<file path="config.mk">
export PLATFORM = ihp-sg13g2
export DESIGN_NAME = mips_multicycle_ctrl
export DESIGN_NICKNAME = d
export VERILOG_FILES = /design/src/rtl/mips_multicycle_ctrl.sv
export SDC_FILE = /design/constraint.sdc
export NUM_CORES = 1
export LEC_CHECK = 0
export BUFFER_PORTS_ARGS = -buffer_cell sg13g2_buf_2
export CORE_AREA = 18 18 81 84
export DETAILED_ROUTE_END_ITERATION = 8
export DIE_AREA = 0 0 99 102
export PLACE_DENSITY = 0.57
export SYNTH_ARGS = -nofsm -noshare
export SYNTH_HDL_FRONTEND = slang
export SYNTH_SLANG_ARGS = --single-unit
</file>
<file path="constraint.sdc">
create_clock -name clk -period 2.7 [get_ports clk]
set_input_delay 0.54 -clock clk [delete_from_list [all_inputs] [get_ports clk]]
set_output_delay 0.54 -clock clk [all_outputs]
set_load 0.05 [all_outputs]
</file>
<file path="src/rtl/mips_multicycle_ctrl.sv">
// Multicycle MIPS control sequencer: walks the shared datapath through fetch,
// decode, execute, memory and writeback, with memory wait states and a trap state.
module mips_multicycle_ctrl (
   input  logic       clk,
   input  logic       rst,
   input  logic [5:0] op,
   input  logic [5:0] funct,
   input  logic       zero_flag,
   input  logic       mem_ready,
   output logic       mem_req,
   output logic       mem_write,
   output logic       iord,
   output logic       ir_write,
   output logic       pc_en,
   output logic       reg_write,
   output logic       reg_dest,
   output logic       mem_to_reg,
   output logic       alu_src_a,
   output logic [1:0] alu_src_b,
   output logic [2:0] alu_control,
   output logic [1:0] pc_src,
   output logic       retired,
   output logic       trap,
   output logic [3:0] state
);

   typedef enum logic [3:0] {
      S_FETCH  = 4'd0,
      S_DECODE = 4'd1,
      S_MEMADR = 4'd2,
      S_MEMRD  = 4'd3,
      S_MEMWB  = 4'd4,
      S_MEMWR  = 4'd5,
      S_EXEC   = 4'd6,
      S_ALUWB  = 4'd7,
      S_BEQ    = 4'd8,
      S_ADDIEX = 4'd9,
      S_ADDIWB = 4'd10,
      S_JMP    = 4'd11,
      S_TRAP   = 4'd12
   } state_t;

   localparam logic [5:0] OP_RTYPE = 6'b000000;
   localparam logic [5:0] OP_LW    = 6'b100011;
   localparam logic [5:0] OP_SW    = 6'b101011;
   localparam logic [5:0] OP_BEQ   = 6'b000100;
   localparam logic [5:0] OP_ADDI  = 6'b001000;
   localparam logic [5:0] OP_J     = 6'b000010;

   localparam logic [2:0] ALU_ADD = 3'b000;
   localparam logic [2:0] ALU_SUB = 3'b001;
   localparam logic [2:0] ALU_AND = 3'b010;
   localparam logic [2:0] ALU_OR  = 3'b011;
   localparam logic [2:0] ALU_SLT = 3'b100;

   state_t state_q, state_d;
   logic   pc_write;
   logic   branch;

   // State register with synchronous reset back to FETCH.
   always_ff @(posedge clk) begin
      if (rst) begin
         state_q <= S_FETCH;
      end else begin
         state_q <= state_d;
      end
   end

   // Next-state logic; unused encodings fall into TRAP.
   always_comb begin
      state_d = state_q;
      case (state_q)
         S_FETCH:  state_d = mem_ready ? S_DECODE : S_FETCH;
         S_DECODE: begin
            case (op)
               OP_LW, OP_SW: state_d = S_MEMADR;
               OP_RTYPE:     state_d = S_EXEC;
               OP_BEQ:       state_d = S_BEQ;
               OP_ADDI:      state_d = S_ADDIEX;
               OP_J:         state_d = S_JMP;
               default:      state_d = S_TRAP;
            endcase
         end
         S_MEMADR: state_d = (op == OP_LW) ? S_MEMRD : S_MEMWR;
         S_MEMRD:  state_d = mem_ready ? S_MEMWB : S_MEMRD;
         S_MEMWB:  state_d = S_FETCH;
         S_MEMWR:  state_d = mem_ready ? S_FETCH : S_MEMWR;
         S_EXEC: begin
            case (funct)
               6'b100000, 6'b100010, 6'b100100,
               6'b100101, 6'b101010: state_d = S_ALUWB;
               default:              state_d = S_TRAP;
            endcase
         end
         S_ALUWB:  state_d = S_FETCH;
         S_BEQ:    state_d = S_FETCH;
         S_ADDIEX: state_d = S_ADDIWB;
         S_ADDIWB: state_d = S_FETCH;
         S_JMP:    state_d = S_FETCH;
         S_TRAP:   state_d = S_TRAP;
         default:  state_d = S_TRAP;
      endcase
   end

   // Moore output decode; reset masks every side-effecting enable immediately.
   always_comb begin
      mem_req     = 1'b0;
      mem_write   = 1'b0;
      iord        = 1'b0;
      ir_write    = 1'b0;
      pc_write    = 1'b0;
      branch      = 1'b0;
      reg_write   = 1'b0;
      reg_dest    = 1'b0;
      mem_to_reg  = 1'b0;
      alu_src_a   = 1'b0;
      alu_src_b   = 2'b00;
      alu_control = ALU_ADD;
      pc_src      = 2'b00;
      retired     = 1'b0;
      trap        = 1'b0;
      pc_en       = 1'b0;
      case (state_q)
         S_FETCH: begin
            mem_req   = 1'b1;
            alu_src_b = 2'b01;
            ir_write  = mem_ready;
            pc_write  = mem_ready;
         end
         S_DECODE: alu_src_b = 2'b11;
         S_MEMADR: begin
            alu_src_a = 1'b1;
            alu_src_b = 2'b10;
         end
         S_MEMRD: begin
            mem_req = 1'b1;
            iord    = 1'b1;
         end
         S_MEMWB: begin
            reg_write  = 1'b1;
            mem_to_reg = 1'b1;
            retired    = 1'b1;
         end
         S_MEMWR: begin
            mem_req   = 1'b1;
            mem_write = 1'b1;
            iord      = 1'b1;
            retired   = mem_ready;
         end
         S_EXEC: begin
            alu_src_a = 1'b1;
            case (funct)
               6'b100010: alu_control = ALU_SUB;
               6'b100100: alu_control = ALU_AND;
               6'b100101: alu_control = ALU_OR;
               6'b101010: alu_control = ALU_SLT;
               default:   alu_control = ALU_ADD;
            endcase
         end
         S_ALUWB: begin
            reg_write = 1'b1;
            reg_dest  = 1'b1;
            retired   = 1'b1;
         end
         S_BEQ: begin
            alu_src_a   = 1'b1;
            alu_control = ALU_SUB;
            branch      = 1'b1;
            pc_src      = 2'b01;
            retired     = 1'b1;
         end
         S_ADDIEX: begin
            alu_src_a = 1'b1;
            alu_src_b = 2'b10;
         end
         S_ADDIWB: begin
            reg_write = 1'b1;
            retired   = 1'b1;
         end
         S_JMP: begin
            pc_write = 1'b1;
            pc_src   = 2'b10;
            retired  = 1'b1;
         end
         S_TRAP:  trap = 1'b1;
         default: trap = 1'b1;
      endcase
      if (rst) begin
         mem_req   = 1'b0;
         mem_write = 1'b0;
         ir_write  = 1'b0;
         reg_write = 1'b0;
         retired   = 1'b0;
         trap      = 1'b0;
         pc_en     = 1'b0;
      end else begin
         pc_en = pc_write | (branch & zero_flag);
      end
   end

   assign state = state_q;

endmodule

</file>
# Word-level counts from Yosys, hierarchy flattened
# Cells that the tools add are included.
# word_totals
register_bits,4
input_bits,16
output_inout_bits,22
elab_cells,65
# op_classes
eq_ne,21
muxes,30
bitwise_logic,2
n_reduce_logical,11
# ops
op,count
$eq 6x6->1 const B,7
$pmux 4 s8,1
$pmux 4 s5,1
$mux 1,18
$eq 4x3->1 const B,4
$eq 4x4->1 const B,4
$pmux 3 s4,1
$reduce_or 12->1,1
$reduce_or 5->1,2
$mux 3,3
$eq 4x2->1 const B,2
$eq 6x2->1 const B,1
$eq 6x3->1 const B,1
$eq 6x4->1 const B,1
$logic_not 6->1,1
$pmux 2 s3,1
$pmux 3 s2,1
$reduce_or 2->1,3
$reduce_or 3->1,2
$eq 4x1->1 const B,1
$logic_not 4->1,1
$mux 4,1
$pmux 1 s2,2
$pmux 2 s2,1
3 further kinds,3

# Logic depth before layout (Yosys ltp)
# Gate-level depths: netlist of the first run.
# depth
word_depth,5
mapped_depth,6

# Least setup slack after synthesis of the first run
# OpenSTA, ideal clock, no wires.
# synth_path
kind,input to output
start,in rst
end,out ir_write
arrival_time_ns,1.376
t_required_ns,2.160
setup_slack_ns,0.784
path_stages,2
path_cell_list,buf_1 nor4_1
# synth_between
elab_chain_cells,1
# synth_rtl
item,line,text
from (decl),5,"input logic rst,"
$mux 1,188,if (rst) begin
to (decl),13,"output logic ir_write,"
# Every way passes these cells.

# Worst setup path in the final report of the first run
# layout_path
start,"reg state_q[2], in the netlist state[2]"
end,out alu_control[0]
# layout_between
elab_chain_cells,2
# layout_rtl
item,line,text
from (decl),56,"state_t state_q, state_d;"
from (signal assigned),65,state_q <= state_d;
$eq 4x4->1 / $eq 4x3->1 (equally long branches),123,case (state_q)
$pmux 3 s2 *,123,
to (decl),20,"output logic [2:0] alu_control,"
# Mark *: on every way between the ends. The rest lies on a longest branch, timed or not.

==> results of run 1 <==
==> power groups by stage <==
| stage | Clock (mW) | Combinational [mW] | Sequential, mW |
|---|---|---|---|
| 2_1_floorplan | 0 | 0.0857 | 0.0958 |
| 3_3_place_gp | 0 | 0.122 | 0.0892 |
| 3_5_place_dp | 0 | 0.122 | 0.0893 |
| 4_1_cts | 0.0367 | 0.123 | 0.0886 |
| 5_1_grt | 0.0397 | 0.132 | 0.0891 |
| 6_report | 0.0353 | 0.122 | 0.0885 |
==> synth_stat cells (2+ instances only) <==
library cell  count  area share, %
a22oi_1           3            2.5
buf_1             2            1.1
nand2b_1          6            4.1
buf_2             2            1.4
nor2_2            2            1.6
nor3_1           13            8.9
nand2b_2          4            4.4
a21o_1            2            1.9
and2_1            3            2.1
nand3b_1          3            2.9
nand2_1           8            4.4
nor4_1            4            3.3
nor2_1           14            7.7
a21oi_1           4            2.7
nor2b_1           5            3.4
o21ai_1           6            4.1
nor3_2            4            4.9
nor2b_2           2            1.9
dfrbpq_1          4             15
inv_1             3            1.2
xnor2_1           2            2.2
a221oi_1          4            4.4
==> through the flow <==
| stage | power [mW] | util (%) | worst slack, ns |
|---|---|---|---|
| 3_5_place_dp | 0.212 | 40.6 | 0.953 |
| 6_report | 0.245 | 41.3 | 0.862 |
| 5_1_grt | 0.261 | 41.3 | 0.744 |
| 3_3_place_gp | 0.211 | 40.6 | 0.981 |
| 2_1_floorplan | 0.181 | - | 0.784 |
| 4_1_cts | 0.248 | 41.3 | 0.853 |
==> layer usage <==
layer,vias to the layer above,GRT usage (%)
Metal5,-,0
Metal4,0,0
Metal3,10,5.91
Metal2,364,14.2
Metal1,474,-
==> worst min path at each step <==
stage / slack [ns] / startpoint / to
3_5_place_dp: 0.40 / state[0] / state[2]
4_1_cts: 0.40 / state[0] / state[2]
2_1_floorplan: 0.56 / state[2] / state[1]
5_1_grt: 0.44 / state[0] / state[2]
3_3_place_gp: 0.40 / state[0] / state[2]
6_report: 0.41 / state[0] / state[2]
==> logic make-up (layout without fill, tap and decap cells) <==
family	after synthesis	after routing	share of synthesized area, %
AOI/OAI and AO/OA	20	20	16.8
buffers and inverters	10	52	10.0
DFF	4	4	14.8
muxes	1	1	1.37
other	1	4	0.549
xor gates and xnor gates	3	3	3.30
and+or+nand+nor	71	71	53.2
==> worst max-delay path: cells and delay by family, from the launching register on <==
| kind | cells | cell delay (ns) |
|---|---|---|
| flip-flops | 1 | 0.22 |
| buffers and inverters | 4 | 0.63 |
| AND/OR/NAND/NOR | 3 | 0.31 |
==> cells in the final DEF, fill, tap and decap left out <==
master / n
inv_1: 3
mux2_1: 1
and2_1: 3
a221oi_1: 4
nand2b_1: 6
buf_1: 9
nor3_2: 4
a21oi_2: 1
nand2_1: 8
tiehi: 4
xor2_1: 1
or2_1: 1
nor2b_1: 5
nor3_1: 13
a22oi_1: 3
dfrbpq_1: 4
nor2b_2: 2
a21oi_1: 4
a21o_1: 2
xnor2_1: 2
nand2b_2: 4
nor2_2: 2
and4_1: 1
buf_2: 40
nand3b_1: 3
nor4_1: 4
nor2_1: 14
nor4_2: 1
o21ai_1: 6
==> cell type report <==
| type | count | share of cell area, % |
|---|---|---|
| flip-flops and latches | 4 | 11.8 |
| clock buffers | 3 | 1.64 |
| inverters | 3 | 0.987 |
| multi-input cells | 95 | 59.5 |
| repair buffers | 46 | 24.2 |
| tie cells | 4 | 1.75 |
==> reports/summary.txt, run 1 <==
Worst setup SP type -> flop
top sig layer -> Metal4
Ant. Diodes -> 0
Metal2 Routed Length -> 2050 um
share of cells above drive strength 1 -> 34.8%
synth unique cells -> 32
outcome -> finished clean
max-fanout violation count -> 0
Max VDD drop -> 0.363 mV
Critical Path Max Stage Delay -> 0.22 ns
Clk Latency, worst-skew pair -> 0.13 ns
Leak -> 151 nW
Die Y -> 102 um
Internal -> 150 uW
Root Buffer -> buf_2
vias in the first global route -> 800
final hold vios -> 0
clock transition at the registers of the reported paths -> 0.03 ns
Final HPWL DP -> 2860 um
port bufs -> 37
worst r2r src -> state[2]
H-tree lvl count -> 1
max-slew violations -> 0
Switching Share -> 38.8%
initial antenna violation count -> 0
Setup Crit Path Kind -> flop to output port
Clock power frac -> 14.4%
FF-to-FF End -> state[2]
die area -> 10100 um2
Synth Flop Type -> dfrbpq_1
Critical Path End -> alu_control[0]
Mapped Cells -> 110
worst clock skew -> 0.00203 ns
nets@finish -> 173
Initial Util -> 32.9%
Worst-Margin Slew -> 0.176 ns
FF-to-FF path depth -> 7
Final Setup Violations -> 0
drt first pass iters -> 4
Die X-Extent -> 99 um
gr usage total -> 4.80%
Worst Hold Class -> flop to flop
global placement routability congestion -> 0.530
sequential area share after synthesis -> 14.8%
Largest register FFs -> 4
Final Critical Period -> 1.84 ns
crit path cell chain -> buf_1 -> buf_1 -> buf_1 -> nor2b_1 -> and2_1 -> or2_1 -> buf_2
Slew Limit Headroom -> 93.0%
drt via density -> 5.47
Post-CTS Resized -> 0
Mean Syn Cell Area -> 12.0 um2
first-pass GRT wire length -> 5300 um
CTS tree -> done
Design Area, Final -> 1650 um2
fmax -> 544 MHz
setup_tns -> 0 ns
final WL -> 3420 um
total gr overflow -> 0
CP endpoint kind -> output port
Power Density -> 148 nW/um2
Required @ worst endpoint -> 2.16 ns
post-synthesis register bit count -> 4
via count of the routed design -> 848
Mapped Area -> 1320 um2
largest net degree at the start of global routing -> 9
FF/Latch Area -> 196 um2
CP startpoint -> state[2]
max-cap violation count -> 0
cts bufs inserted -> 3
Area Overhead vs Synth -> 25.3%
Gate power share -> 49.6%
CTS Sinks -> 4
multi-input logic area -> 985 um2
Post-CTS Setup Bufs -> 0
core area -> 4010 um2
placed cells -> 152
Sw Pwr -> 95.3 uW
DRC viols -> 0
sequential share of power -> 36.0%
wire length on Metal3 -> 1310 um
yosys warns -> 1
Iteration-0 DRC Markers -> 61
mean routed wirelength per cell -> 22.1 um
top-level I/O count -> 38
Metal4 wire length -> 61 um
Detail Route Antenna Nets -> 0
Core Rows -> 17
hold slack -> 0.407 ns
Post-DP Area -> 1630 um2
critical path's slowest cell -> dfrbpq_1
RSZ-0062 raised after global routing -> false
CP Data Arrival Time -> 1.30 ns
Filler cells -> 278
fin cells -> 155
reg2reg setup slack -> 1.50 ns
Hold Buf Count CTS -> 0
Worst path most repeated cell -> buf_1
critical-path maximum fanout -> 8
Tapcell Cnt -> 0
fin crit share -> 68.1%
Hold Path Depth -> 2
CTS Buffer Depth -> 2
No activity file was read; power rests on OpenSTA's default activity.
==> inputs of run 2 (changes only) <==
Clock period 2.7 ns to 1.85 ns, I/O delays scaled along.
==> reports/summary.txt, run 2 (synthesis gave the netlist of run 1 again) <==
outcome -> finished clean (unchanged)
placed cells -> 153 (was 152)
worst clock skew -> 0.00299 ns (was 0.00203 ns)
Worst setup SP type -> flop (unchanged)
wire length on Metal3 -> 1440 um (was 1310 um)
Iteration-0 DRC Markers -> 50 (was 61)
DRC viols -> 0 (unchanged)
Area Overhead vs Synth -> 26.0% (was 25.3%)
Required @ worst endpoint -> 1.48 ns (was 2.16 ns)
cts bufs inserted -> 3 (unchanged)
Clock power frac -> 14.9% (was 14.4%)
Ant. Diodes -> 0 (unchanged)
die area -> 10100 um2 (unchanged)
Sw Pwr -> 142 uW (was 95.3 uW)
Die Y -> 102 um (unchanged)
setup_tns -> 0 ns (unchanged)
Hold Buf Count CTS -> 0 (unchanged)
via count of the routed design -> 874 (was 848)
initial antenna violation count -> 0 (unchanged)
drt first pass iters -> 4 (unchanged)
Core Rows -> 17 (unchanged)
FF/Latch Area -> 196 um2 (unchanged)
Final HPWL DP -> 2850 um (was 2860 um)
max-cap violation count -> 0 (unchanged)
vias in the first global route -> 892 (was 800)
hold slack -> 0.366 ns (was 0.407 ns)
Critical Path End -> pc_en (was alu_control[0])
Worst Hold Class -> input port to flop (was flop to flop)
critical-path maximum fanout -> 6 (was 8)
Metal2 Routed Length -> 1900 um (was 2050 um)
Largest register FFs -> 4 (unchanged)
Detail Route Antenna Nets -> 0 (unchanged)
Leak -> 150 nW (was 151 nW)
Slew Limit Headroom -> 92.0% (was 93.0%)
clock transition at the registers of the reported paths -> 0.03 ns (about the same)
Root Buffer -> buf_2 (unchanged)
CP endpoint kind -> output port (unchanged)
largest net degree at the start of global routing -> 9 (unchanged)
worst r2r src -> state[1] (was state[2])
FF-to-FF End -> state[0] (was state[2])
CTS Buffer Depth -> 2 (unchanged)
CTS Sinks -> 4 (unchanged)
mean routed wirelength per cell -> 21.7 um (was 22.1 um)
nets@finish -> 174 (was 173)
CTS tree -> done (unchanged)
final hold vios -> 0 (unchanged)
fin cells -> 156 (was 155)
Tapcell Cnt -> 0 (unchanged)
max-slew violations -> 0 (unchanged)
final worst slack -> 0.310 ns (was 0.862 ns)
total gr overflow -> 0 (unchanged)
Initial Util -> 32.9% (unchanged)
reg2reg setup slack -> 0.75 ns (was 1.50 ns)
Max VDD drop -> 0.947 mV (was 0.363 mV)
Die X-Extent -> 99 um (unchanged)
Internal -> 219 uW (was 150 uW)
port bufs -> 37 (unchanged)
Post-CTS Resized -> 0 (unchanged)
CP startpoint -> state[0] (was state[2])
H-tree lvl count -> 1 (unchanged)
most frequent cells in the layout -> buf_2, nor2_1, nor3_1, buf_1, nand2_1 (unchanged)
Metal4 wire length -> 52 um (was 61 um)
worst slack, placed -> 0.438 ns (was 0.953 ns)
fmax -> 650 MHz
gr usage total -> 4.84% (was 4.80%)
Power Density -> 217 nW/um2 (was 148 nW/um2)
Clk Latency, worst-skew pair -> 0.14 ns (was 0.13 ns)
fin crit share -> 83.2%
Gate power share -> 49.0% (was 49.6%)
share of cells above drive strength 1 -> 35.3% (was 34.8%)
Post-CTS Setup Bufs -> 0 (unchanged)
final WL -> 3380 um (was 3420 um)
max-fanout violation count -> 0 (unchanged)
first-pass GRT wire length -> 5430 um (was 5300 um)
RSZ-0062 raised after global routing -> false (unchanged)
core area -> 4010 um2 (unchanged)
CP Data Arrival Time -> 1.17 ns (was 1.30 ns)
FF-to-FF path depth -> 5 (was 7)
Setup Crit Path Kind -> flop to output port (unchanged)
multi-input logic area -> 985 um2 (unchanged)
Worst-Margin Slew -> 0.201 ns (was 0.176 ns)
Final Setup Violations -> 0 (unchanged)
most common cell after layout, fill and taps aside -> buf_2 (unchanged)
drt via density -> 5.60 (was 5.47)
Switching Share -> 39.4% (was 38.8%)
global placement routability congestion -> 0.531 (was 0.530)
sequential share of power -> 36.0% (about the same)
Final Critical Period -> 1.54 ns
Tot Pwr -> 361 uW (was 245 uW)
Filler cells -> 278 (unchanged)
top-level I/O count -> 38 (unchanged)
==> run 2: how the worst min path moves through the flow <==
stage	start	endpoint	cells after the start
6_report	rst	state[2]	2
2_1_floorplan	rst	state[3]	3
3_5_place_dp	state[0]	state[2]	2
3_3_place_gp	state[0]	state[2]	2
5_1_grt	rst	state[2]	2
4_1_cts	rst	state[2]	2
==> run 2: routing by layer <==
layer / part of all wire (%) / track usage (%)
Metal4: 1.5 / 0
Metal2: 56 / 12.6
Metal5: 0 / 0
Metal3: 42 / 7.25
==> run 2: layout make-up <==
cell class                      count  area share [%]
Tie cell                            4            1.74
Sequential cell                     4            11.8
Inverter                            3           0.981
Clock buffer                        3            1.64
Multi-Input combinational cell     95            59.2
Timing Repair Buffer               47            24.6
==> run 2: metrics by stage <==
stage,utilization (%),cell area (um2)
after floorplan,-,1340
after global placement,40.8,1640
after detailed placement,40.8,1640
after CTS,41.5,1660
after global routing,41.5,1660
final,41.5,1660
==> run 2: power groups by stage <==
stage | logic (mW) | registers, mW | clock network [mW]
after global placement | 0.177 | 0.131 | 0
final | 0.177 | 0.130 | 0.0540
after CTS | 0.178 | 0.130 | 0.0548
after global routing | 0.192 | 0.131 | 0.0614
after detailed placement | 0.177 | 0.131 | 0
after floorplan | 0.125 | 0.140 | 0
==> run 2: critical path, cell delays in order (launching register included) <==
cell and delay, ns:
dfrbpq_1 0.23, buf_1 0.16, nor2_1 0.18, nand2_1 0.09
nand2_1 0.05, a22oi_1 0.07, nor3_1 0.10, buf_2 0.17
